### src/rtl/fixed_point_params_pkg.sv
// Fixed-point constants, gate opcodes, FSM states and the saturation helper
// shared by the qubit-gate datapath blocks.
package fixed_point_params;

   localparam int TOTAL_WIDTH  = 8;
   localparam int FP_FRAC      = 4;
   localparam int FP_INV_SQRT2 = 11;

   typedef enum logic [2:0] {
      GATE_I   = 3'd0,
      GATE_X   = 3'd1,
      GATE_Z   = 3'd2,
      GATE_H   = 3'd3,
      GATE_S   = 3'd4,
      GATE_T   = 3'd5,
      GATE_SDG = 3'd6,
      GATE_ILL = 3'd7
   } gate_e;

   typedef enum logic [1:0] {
      ST_IDLE    = 2'd0,
      ST_LOAD    = 2'd1,
      ST_COMPUTE = 2'd2,
      ST_UNLOAD  = 2'd3
   } state_e;

   // Clamp a wide signed value into the range of a w-bit two's complement number.
   function automatic logic signed [63:0] saturate(input logic signed [63:0] x, input int w);
      logic signed [63:0] hi;
      logic signed [63:0] lo;
      hi = (64'sd1 <<< (w - 1)) - 64'sd1;
      lo = -(64'sd1 <<< (w - 1));
      if (x > hi) return hi;
      if (x < lo) return lo;
      return x;
   endfunction

endpackage

### src/rtl/qgate_stream_engine_butterfly.sv
// Combinational single-qubit gate on one amplitude pair: W+1-bit sums,
// full-width products, floor shift by FRAC, saturation on every result.
module qgate_butterfly #(
   parameter int W         = fixed_point_params::TOTAL_WIDTH,
   parameter int FRAC      = fixed_point_params::FP_FRAC,
   parameter int INV_SQRT2 = fixed_point_params::FP_INV_SQRT2
) (
   input  logic        [2:0]   gate,
   input  logic signed [W-1:0] a0_r,
   input  logic signed [W-1:0] a0_i,
   input  logic signed [W-1:0] a1_r,
   input  logic signed [W-1:0] a1_i,
   output logic signed [W-1:0] y0_r,
   output logic signed [W-1:0] y0_i,
   output logic signed [W-1:0] y1_r,
   output logic signed [W-1:0] y1_i
);
   import fixed_point_params::*;

   typedef logic signed [63:0] wide_t;

   function automatic logic signed [W-1:0] fit(input wide_t x);
      wide_t s;
      s = saturate(x, W);
      return s[W-1:0];
   endfunction

   function automatic wide_t scale(input logic signed [W:0] s);
      return (wide_t'(s) * wide_t'(INV_SQRT2)) >>> FRAC;
   endfunction

   logic signed [W:0] add_r, add_i, sub_r, sub_i, t_dif, t_sum;

   assign add_r = (W+1)'(a0_r) + (W+1)'(a1_r);
   assign add_i = (W+1)'(a0_i) + (W+1)'(a1_i);
   assign sub_r = (W+1)'(a0_r) - (W+1)'(a1_r);
   assign sub_i = (W+1)'(a0_i) - (W+1)'(a1_i);
   assign t_dif = (W+1)'(a1_r) - (W+1)'(a1_i);
   assign t_sum = (W+1)'(a1_r) + (W+1)'(a1_i);

   always_comb begin
      y0_r = a0_r;
      y0_i = a0_i;
      y1_r = a1_r;
      y1_i = a1_i;
      case (gate_e'(gate))
         GATE_X: begin
            y0_r = a1_r;
            y0_i = a1_i;
            y1_r = a0_r;
            y1_i = a0_i;
         end
         GATE_Z: begin
            y1_r = fit(-wide_t'(a1_r));
            y1_i = fit(-wide_t'(a1_i));
         end
         GATE_H: begin
            y0_r = fit(scale(add_r));
            y0_i = fit(scale(add_i));
            y1_r = fit(scale(sub_r));
            y1_i = fit(scale(sub_i));
         end
         GATE_S: begin
            y1_r = fit(-wide_t'(a1_i));
            y1_i = a1_r;
         end
         GATE_T: begin
            y1_r = fit(scale(t_dif));
            y1_i = fit(scale(t_sum));
         end
         GATE_SDG: begin
            y1_r = a1_i;
            y1_i = fit(-wide_t'(a1_r));
         end
         default: ;
      endcase
   end

endmodule

### src/rtl/qgate_stream_engine.sv
// Serial state-vector gate engine: load 2^NQ amplitudes, apply one optionally
// controlled gate pair-by-pair in place, stream out in natural or bit-reversed order.
//
// state      | meaning
// -----------+-----------------------------------------------------------
// ST_IDLE    | cfg_ready high; legal cfg latches and starts a load
// ST_LOAD    | in_ready high; accepts amplitudes 0 .. 2^NQ-1
// ST_COMPUTE | one amplitude pair per cycle through the butterfly
// ST_UNLOAD  | streams the buffer out; returns to idle after out_last
module qgate_stream_engine #(
   parameter int  NQ        = 3,
   parameter int  W         = fixed_point_params::TOTAL_WIDTH,
   parameter int  FRAC      = fixed_point_params::FP_FRAC,
   parameter int  INV_SQRT2 = fixed_point_params::FP_INV_SQRT2,
   localparam int CW        = ($clog2(NQ) > 1) ? $clog2(NQ) : 1
) (
   input  logic                clk,
   input  logic                rst_n,
   input  logic                cfg_valid,
   output logic                cfg_ready,
   input  logic        [2:0]   cfg_gate,
   input  logic        [CW-1:0] cfg_target,
   input  logic        [CW-1:0] cfg_ctrl,
   input  logic                cfg_ctrl_en,
   input  logic                cfg_bitrev,
   input  logic                in_valid,
   output logic                in_ready,
   input  logic signed [W-1:0] in_r,
   input  logic signed [W-1:0] in_i,
   output logic                out_valid,
   input  logic                out_ready,
   output logic signed [W-1:0] out_r,
   output logic signed [W-1:0] out_i,
   output logic        [NQ-1:0] out_idx,
   output logic                out_last,
   output logic                busy,
   output logic                err
);
   import fixed_point_params::*;

   localparam int N  = 1 << NQ;
   localparam int NP = N / 2;

   state_e state, state_nxt;

   logic [2:0]    gate_q;
   logic [CW-1:0] tgt_q, ctl_q;
   logic          ctl_en_q, bitrev_q;
   logic [NQ-1:0] wr_idx, k_cnt, rd_addr;
   logic [NQ-2:0] pair;

   logic signed [W-1:0] buf_r [N];
   logic signed [W-1:0] buf_i [N];

   logic cfg_fire, cfg_legal, in_fire, out_fire;

   assign cfg_ready = (state == ST_IDLE);
   assign in_ready  = (state == ST_LOAD);
   assign busy      = (state != ST_IDLE);
   assign cfg_fire  = cfg_valid && cfg_ready;
   assign in_fire   = in_valid && in_ready;
   assign out_fire  = out_valid && out_ready;

   assign cfg_legal = (cfg_gate != GATE_ILL) && (int'(cfg_target) < NQ) &&
                      (!cfg_ctrl_en || ((int'(cfg_ctrl) < NQ) && (cfg_ctrl != cfg_target)));

   // Pair addresses: a zero bit is spliced into the pair counter at the target position.
   logic [NQ-1:0] p_ext, lo_mask, i0, i1;
   logic          pair_active;

   always_comb begin
      p_ext       = {1'b0, pair};
      lo_mask     = (NQ'(1) << tgt_q) - NQ'(1);
      i0          = ((p_ext >> tgt_q) << (int'(tgt_q) + 1)) | (p_ext & lo_mask);
      i1          = i0 | (NQ'(1) << tgt_q);
      pair_active = !ctl_en_q || i0[ctl_q];
   end

   logic        [2:0]   bf_gate;
   logic signed [W-1:0] y0_r, y0_i, y1_r, y1_i;

   assign bf_gate = pair_active ? gate_q : GATE_I;

   qgate_butterfly #(.W(W), .FRAC(FRAC), .INV_SQRT2(INV_SQRT2)) u_butterfly (
      .gate (bf_gate),
      .a0_r (buf_r[i0]),
      .a0_i (buf_i[i0]),
      .a1_r (buf_r[i1]),
      .a1_i (buf_i[i1]),
      .y0_r (y0_r),
      .y0_i (y0_i),
      .y1_r (y1_r),
      .y1_i (y1_i)
   );

   always_comb begin
      rd_addr = k_cnt;
      if (bitrev_q) begin
         for (int b = 0; b < NQ; b++) rd_addr[b] = k_cnt[NQ-1-b];
      end
   end

   always_ff @(posedge clk or negedge rst_n) begin
      if (!rst_n) state <= ST_IDLE;
      else        state <= state_nxt;
   end

   always_comb begin
      state_nxt = state;
      case (state)
         ST_IDLE:    if (cfg_fire && cfg_legal)                  state_nxt = ST_LOAD;
         ST_LOAD:    if (in_fire && (wr_idx == NQ'(N - 1)))      state_nxt = ST_COMPUTE;
         ST_COMPUTE: if (pair == (NQ-1)'(NP - 1))                state_nxt = ST_UNLOAD;
         ST_UNLOAD:  if (out_fire && out_last)                   state_nxt = ST_IDLE;
         default:                                                state_nxt = ST_IDLE;
      endcase
   end

   // Buffer contents are don't-care after reset, so the array carries no reset.
   always_ff @(posedge clk) begin
      if (in_fire) begin
         buf_r[wr_idx] <= in_r;
         buf_i[wr_idx] <= in_i;
      end
      if (state == ST_COMPUTE) begin
         buf_r[i0] <= y0_r;
         buf_i[i0] <= y0_i;
         buf_r[i1] <= y1_r;
         buf_i[i1] <= y1_i;
      end
   end

   always_ff @(posedge clk or negedge rst_n) begin
      if (!rst_n) begin
         gate_q    <= '0;
         tgt_q     <= '0;
         ctl_q     <= '0;
         ctl_en_q  <= 1'b0;
         bitrev_q  <= 1'b0;
         wr_idx    <= '0;
         pair      <= '0;
         k_cnt     <= '0;
         err       <= 1'b0;
         out_valid <= 1'b0;
         out_last  <= 1'b0;
         out_r     <= '0;
         out_i     <= '0;
         out_idx   <= '0;
      end else begin
         err <= 1'b0;
         case (state)
            ST_IDLE: begin
               if (cfg_fire) begin
                  if (cfg_legal) begin
                     gate_q   <= cfg_gate;
                     tgt_q    <= cfg_target;
                     ctl_q    <= cfg_ctrl;
                     ctl_en_q <= cfg_ctrl_en;
                     bitrev_q <= cfg_bitrev;
                     wr_idx   <= '0;
                     pair     <= '0;
                  end else begin
                     err <= 1'b1;
                  end
               end
            end
            ST_LOAD: if (in_fire) wr_idx <= wr_idx + NQ'(1);
            ST_COMPUTE: begin
               pair  <= pair + (NQ-1)'(1);
               k_cnt <= '0;
            end
            ST_UNLOAD: begin
               if (out_fire && out_last) begin
                  out_valid <= 1'b0;
                  out_last  <= 1'b0;
               end else if (!out_valid || out_ready) begin
                  out_valid <= 1'b1;
                  out_r     <= buf_r[rd_addr];
                  out_i     <= buf_i[rd_addr];
                  out_idx   <= k_cnt;
                  out_last  <= (k_cnt == NQ'(N - 1));
                  k_cnt     <= k_cnt + NQ'(1);
               end
            end
            default: ;
         endcase
      end
   end

endmodule

### config.mk
export PLATFORM = ihp-sg13g2
export DESIGN_NAME = qgate_stream_engine
export DESIGN_NICKNAME = d
export VERILOG_FILES = /design/src/rtl/fixed_point_params_pkg.sv /design/src/rtl/qgate_stream_engine_butterfly.sv /design/src/rtl/qgate_stream_engine.sv
export SDC_FILE = /design/constraint.sdc
export NUM_CORES = 1
export LEC_CHECK = 0
export BUFFER_PORTS_ARGS = -buffer_cell sg13g2_buf_2
export CORE_MARGIN = 22
export CORE_UTILIZATION = 45
export CTS_BUF_LIST = sg13g2_buf_4 sg13g2_buf_8
export CTS_CLUSTER_DIAMETER = 40
export CTS_CLUSTER_SIZE = 5
export DETAILED_ROUTE_END_ITERATION = 8
export PLACE_DENSITY = 0.61
export SYNTH_ARGS = -nofsm -noshare
export SYNTH_HDL_FRONTEND = slang
export SYNTH_SLANG_ARGS = --single-unit
### constraint.sdc
create_clock -name clk -period 3.35 [get_ports clk]
set_input_delay 0.1675 -clock clk [delete_from_list [all_inputs] [get_ports clk]]
set_output_delay 0.1675 -clock clk [all_outputs]
set_load 0.02 [all_outputs]
==> reports/results.md, run 1 <==
* **placeable core region** 0.104 mm²
* **routed via count** 34,600
* **max-fanout violation count** 1
* **grt peak-use layer** Metal2
* **largest buffer count on any clock path** 3
* **leading post-synthesis cells by instance count** sg13g2_o21ai_1, sg13g2_nor2_1, sg13g2_nand2_1, sg13g2_buf_1, sg13g2_a21oi_1
* **RSZ-0062 raised after global routing** true
* **post-detailed-placement half-perimeter wirelength** 124 mm
* **post-route fraction of the period consumed by the critical path** 1.20
* **data arrival time of the worst path** 4.23 ns
* **most area-consuming cells after synthesis** sg13g2_dfrbpq_1, sg13g2_o21ai_1, sg13g2_a21oi_1
* **final antenna-violating net count** 0
* **Clock Skew** 0.0189 ns
* **area share of the leading cell type in the synthesized netlist** 0.177
* **Port Buffer Count** 54
* **ports placed on the boundary** 55
* **largest net degree at the start of global routing** 17
* **clock-pin slew reported for the worst setup and hold paths after clock tree synthesis** 0.03 ns
* **fmax** 0.249 GHz
* **Worst Path Class, Setup** reg2reg
* **Metal2 layer usage reported by global route** 0.337
* **row cnt** 85
* **clock sink count** 169
* **DR DRC count** 0
* **slack of the critical path** -0.673 ns
* **Max-Slew Margin vs Limit** 0.723
* **vias per cell** 6.46
* **# diodes** 0
* **number of CTS-inserted buffers** 49
* **Seq/Total Area, Yosys** 0.177
* **path category of the worst min-delay check** in2reg
* **final hold violation count** 0
* **Die Ht** 367 µm
* **vias in the first global route** 32,600
* **top-count cell post-synth** sg13g2_o21ai_1
* **Initial Util** 0.452
* **summed instance area of the synthesized netlist** 0.0469 mm²
* **Horiz. Die Dim** 367 µm
* **startpoint kind of the worst setup timing path** flip-flop
* **Unique masters post-synth** 39
* **worst-margin pin slew** 0.694 ns
* **aggregate global routing overflow** 0
* **placer's final routability congestion estimate** 0.605
* **tap cell count** 0
* **synthesized area per cell** 12.0 µm²
* **Detailed Routing Iterations Pass 1** 5
* **DIE AREA** 0.134 mm²
* **final critical delay including setup and external delays** 4.02 ns
* **Post-synth top flop** sg13g2_dfrbpq_1
* **total instance count after detailed placement** 5,083
* **count of synthesis-stage warnings from yosys** 1
* **CTS tree** done
* **H-tree level count** 5
* **share of final-layout standard cells stronger than drive strength 1** 0.141
* **routed length per placed instance** 28.8 µm
* **first-pass GRT wire length** 228 mm
* **Iteration-0 DRC Markers** 2,935
* **Worst path most repeated cell** sg13g2_a221oi_1
* **run status** complete, but fails checks
* **Total Wirelength** 154 mm
* **largest area contributor in the synthesized netlist** sg13g2_dfrbpq_1
* **worst-path maximum fanout** 8
* **CP max-delay cell** sg13g2_a221oi_1
* **kind of end point of the critical path** flip-flop
* **count of max-cap constraint violations** 0
* **delay contributed by the slowest stage of the critical path** 0.23 ns
* **Metal4 track demand over resource in global routing** 0.0112
* **final number of max-transition violations** 0
* **non-filler instance count after layout** 5,356
* **fill cell count** 6,186
* **setup-violating endpoint count in the final report** 120
* **Metal3 global-route usage** 0.244
* **count of mapped cells out of synthesis** 3,919
* **Critical Path RT** 3.55 ns
* **violated checks** fanout limit, setup timing
* **layout overhead on the synthesized area** 28.6%
* **total track usage** 0.146
* **post-route core utilization** 0.582
* **initial antenna violation count** 0
* **clock latency of the later-clocked register in the worst-skew pair** 0.33 ns
* **CTS root buf** sg13g2_buf_8
* **number of nets in the layout** 5,379
* **synthesized flop and latch total** 169
through the flow:
step	cell area [µm²]	setup WS [ns]	hold slack [ns]	setup TNS (ns)
after global placement	55600	-0.652	0.292	-64.32
after CTS	59300	-0.499	0.0103	-47.57
after floorplan	47900	-0.0758	0.255	-0.974
final	60300	-0.673	0.0507	-65.83
after detailed placement	55600	-0.708	0.292	-68.24
after global routing	60300	-0.909	0.00298	-95.20
worst max-delay path: cells and delay by family (launching register included):
kind / cells / cell delay [ns]
AOI/OAI and AO/OA: 12 / 1.80
buffers and inverters: 11 / 1.08
DFF: 1 / 0.18
and+or+nand+nor: 5 / 0.54
xor gates and xnor gates: 1 / 0.13
muxes: 1 / 0.16
area by class of cell:
type,instances,area [µm²],area share
multi-input cells,3024,32400,0.538
repair buffers,1880,16900,0.280
flip-flops and latches,169,8280,0.137
clock buffers,49,1160,0.0192
tie cells,128,929,0.0154
inverters,97,553,0.00918
clock inverters,9,49.0,0.000813
routing by layer:
metal	wire (µm)	vias up
Metal4	15100	65
Metal2	67800	15800
Metal5	478	-
Metal1	-	16700
Metal3	70900	2036
what timing repair did:
item                                    4_1_cts  5_1_grt
endpoints found under the setup margin      123      128
setup buffers                               160       66
resized for setup                           224       96
hold buffers                                  6        0
hold endpoints to repair                      6        0
pin swaps                                   180      116
path summary, 6_finish.rpt:
kind                                     to   startpoint  slack, ns  cells past startpoint
worst max register to register  buf_r[6][5]     tgt_q[1]      -0.67                     30
min in group asynchronous           pair[0]        rst_n       0.07                      1
max in group asynchronous               err        rst_n       2.45                      4
worst max-delay path            buf_r[6][5]     tgt_q[1]      -0.67                     30
worst min-delay path              gate_q[2]  cfg_gate[2]       0.05                      2
worst min register to register     out_i[2]     out_i[2]       0.30                      2
sequential cells by signal, summed over array words and instances, names as in the netlist, 2 cells and up:
name	cells
buf_i	64
buf_r	64
ctl_q	2
gate_q	3
k_cnt	3
out_i	8
out_idx	3
out_r	8
pair	2
state	2
tgt_q	2
wr_idx	3
placed cells by master (no fill, tap or decap), drive strengths merged:
cell type,synthesis,layout
buf,628,1923
o21ai,402,402
nor2,381,381
nand2,355,355
a21oi,333,333
a22oi,201,201
nand3,169,169
dfrbpq,169,169
a221oi,161,161
xnor2,154,154
tiehi,1,128
nor3,128,128
mux2,117,117
inv,97,106
nand2b,92,92
a21o,91,91
and2,68,68
nor4,60,60
nor2b,58,58
nand4,47,47
or2,39,39
and3,38,38
mux4,34,34
xor2,27,27
or3,20,20
and4,19,19
or4,16,16
nand3b,14,14
dlygate4sd3,0,6
cell families (layout without fill, tap and decap cells):
family | after synthesis | count (layout) | share of synthesized area
XOR/XNOR | 181 | 181 | 0.0561
multiplexers | 151 | 151 | 0.0729
AO/OA/AOI/OAI | 1188 | 1188 | 0.265
AND/OR/NAND/NOR | 1504 | 1504 | 0.281
other | 1 | 128 | 0.000155
flip-flops | 169 | 169 | 0.177
buffers and inverters | 725 | 2035 | 0.149
Power of run 1 is not shown: default switching activity piles up to over one toggle a cycle in this logic, so the estimate is an artifact.
==> run 2: changes to the inputs <==
- SKIP_LAST_GASP: unset -> 1
==> run 2 against run 1 <==
Compared with the run above: the run still ends with fanout limit, setup timing unresolved; design area about the same; register-to-register slack is essentially flat; sequential share of layout area about the same; clock skew is 0.0033 ns higher; wire length decreased by 0.13%; count of clock-buffer cells in the layout is the same; critical path type unchanged; highest routed layer unchanged.
==> reports/results.md, run 2 (synthesis gave the netlist of run 1 again) <==
* **run status** complete, but fails checks
* **violated checks** fanout limit, setup timing
* **max-fanout violation count** 1, unchanged
* **Critical Path RT** 3.53 ns, -0.02 ns
* **fmax** 0.249 GHz, +0.24%
* **Clock Skew** 0.0222 ns, +0.00325 ns
* **Die Ht** 367 µm, unchanged
* **Horiz. Die Dim** 367 µm, unchanged
* **reg2reg setup slack** -0.66 ns, about the same
* **worst-margin pin slew** 0.736 ns, +0.0419 ns
* **CP max-delay cell** sg13g2_a221oi_1
* **tap cell count** 0, unchanged
* **clock-pin slew reported for the worst setup and hold paths after clock tree synthesis** 0.03 ns, about the same
* **final number of max-transition violations** 0, unchanged
* **# diodes** 0, unchanged
* **delay contributed by the slowest stage of the critical path** 0.29 ns, +0.06 ns
* **data arrival time of the worst path** 4.20 ns, -0.03 ns
* **Port Buffer Count** 54, unchanged
* **critical hold path startpoint** cfg_gate[2]
* **worst-path maximum fanout** 8, unchanged
* **share of final-layout standard cells stronger than drive strength 1** 0.139, -0.00243
* **number of CTS-inserted buffers** 49, unchanged
* **Total Wirelength** 154 mm, -0.13%
* **Initial Util** 0.452, unchanged
* **largest net degree at the start of global routing** 17, unchanged
* **CTS tree** done
* **setup-violating endpoint count in the final report** 117, -2.5%
* **routed via count** 34,500, -0.33%
* **final hold violation count** 0, unchanged
* **startpoint kind of the worst setup timing path** flip-flop
* **routed length per placed instance** 28.8 µm, -0.13%
* **Iteration-0 DRC Markers** 2,959, +0.82%
* **placeable core region** 0.104 mm², unchanged
* **RR Startpoint** tgt_q[1]
* **largest registers** buf_i (64), buf_r (64)
* **kind of end point of the critical path** flip-flop
* **Max-Slew Margin vs Limit** 0.707, -0.0167
* **post-detailed-placement half-perimeter wirelength** 124 mm, unchanged
* **clock latency of the later-clocked register in the worst-skew pair** 0.33 ns, about the same
* **ports placed on the boundary** 55, unchanged
* **RSZ-0062 raised after global routing** true
* **launch point of the critical path** tgt_q[1]
* **aggregate global routing overflow** 0, unchanged
* **largest buffer count on any clock path** 3, unchanged
* **vias in the first global route** 32,600, -0.012%
* **vias per cell** 6.44, -0.33%
* **DIE AREA** 0.134 mm², unchanged
* **DR DRC count** 0, unchanged
* **initial antenna violation count** 0, unchanged
* **final critical delay including setup and external delays** 4.01 ns, -0.00952 ns
* **total track usage** 0.146, about the same
* **most common library cell in the layout ignoring fill and taps** sg13g2_buf_1
* **count of max-cap constraint violations** 0, unchanged
* **final antenna-violating net count** 0, unchanged
* **Detailed Routing Iterations Pass 1** 5, unchanged
* **row cnt** 85, unchanged
* **post-route fraction of the period consumed by the critical path** 1.20, -0.00284
* **Worst path most repeated cell** sg13g2_a221oi_1
* **layout overhead on the synthesized area** 28.5%, about the same
* **worst slack, placed** -0.708 ns, unchanged
* **Worst Path Class, Setup** reg2reg
* **CTS root buf** sg13g2_buf_8
* **first-pass GRT wire length** 228 mm, about the same
* **number of nets in the layout** 5,379, unchanged
* **path category of the worst min-delay check** in2reg
* **leading cell types in the layout, fill and taps excluded** sg13g2_buf_1, sg13g2_o21ai_1, sg13g2_nor2_1, sg13g2_nand2_1, sg13g2_buf_2
* **slack of the critical path** -0.664 ns, +0.00952 ns
* **placer's final routability congestion estimate** 0.605, unchanged
* **post-route core utilization** 0.581, about the same
* **H-tree level count** 5, unchanged
* **clock sink count** 169, unchanged
==> run 2: cell count changes in the layout (fill, tap and decap cells not counted) <==
cell,before,now
sg13g2_nand2_1,314,315
sg13g2_and3_1,34,35
sg13g2_buf_1,1377,1385
sg13g2_nor2_2,30,29
sg13g2_buf_8,167,166
sg13g2_and3_2,4,3
sg13g2_buf_2,311,304
sg13g2_a21oi_2,49,47
sg13g2_nand2_2,41,40
sg13g2_a21oi_1,284,286
sg13g2_nor2_1,351,352
==> run 2: metal layers <==
metal | wire [µm] | track usage | up-vias
Metal3 | 70600 | 0.244 | 1982
Metal4 | 14500 | 0.0112 | 78
Metal2 | 68100 | 0.337 | 15700
Metal5 | 776 | 0.000153 | -
Metal1 | - | - | 16700
==> run 2: timing repair <==
item                       4_1_cts  5_1_grt
pin swaps                      180      113
hold buffers                     6        0
resized for setup              219       87
setup buffers                  160       66
hold endpoints to repair         6        0
setup endpoints to repair      123      128
==> run 2: path summary, 6_finish.rpt <==
path | endpoint | cells after the start
max in group asynchronous | err | 4
setup reg to reg | buf_i[6][1] | 32
hold reg to reg | out_i[2] | 2
setup / recovery | buf_i[6][1] | 32
hold / removal | gate_q[2] | 2
min in group asynchronous | pair[0] | 1
==> run 2: final cells by class <==
class	count	area, µm²
multi-input cells	3024	32400
fillers	6195	43400
repair buffers	1880	16900
flip-flops and latches	169	8280
clock inverters	9	49.0
tie cells	128	929
clock buffers	49	1160
inverters	97	553
==> run 2: stage by stage <==
step,hold WS [ns],cells,TNS (ns),area (µm²)
after global placement,0.292,5083,-64.32,55600
final,0.0523,5356,-66.86,60200
after floorplan,0.255,4046,-0.974,47900
after global routing,0.00298,5356,-95.32,60200
after CTS,0.0103,5295,-47.61,59300
after detailed placement,0.292,5083,-68.24,55600
==> run 2: critical path, delay by kind of cell (launching register included) <==
family	cells	cell delay, ns
simple gates	8	0.81
flops	1	0.18
xor+xnor	1	0.07
buf+inv	14	1.44
compound gates	9	1.37
Power of run 2 is left out for the same reason.
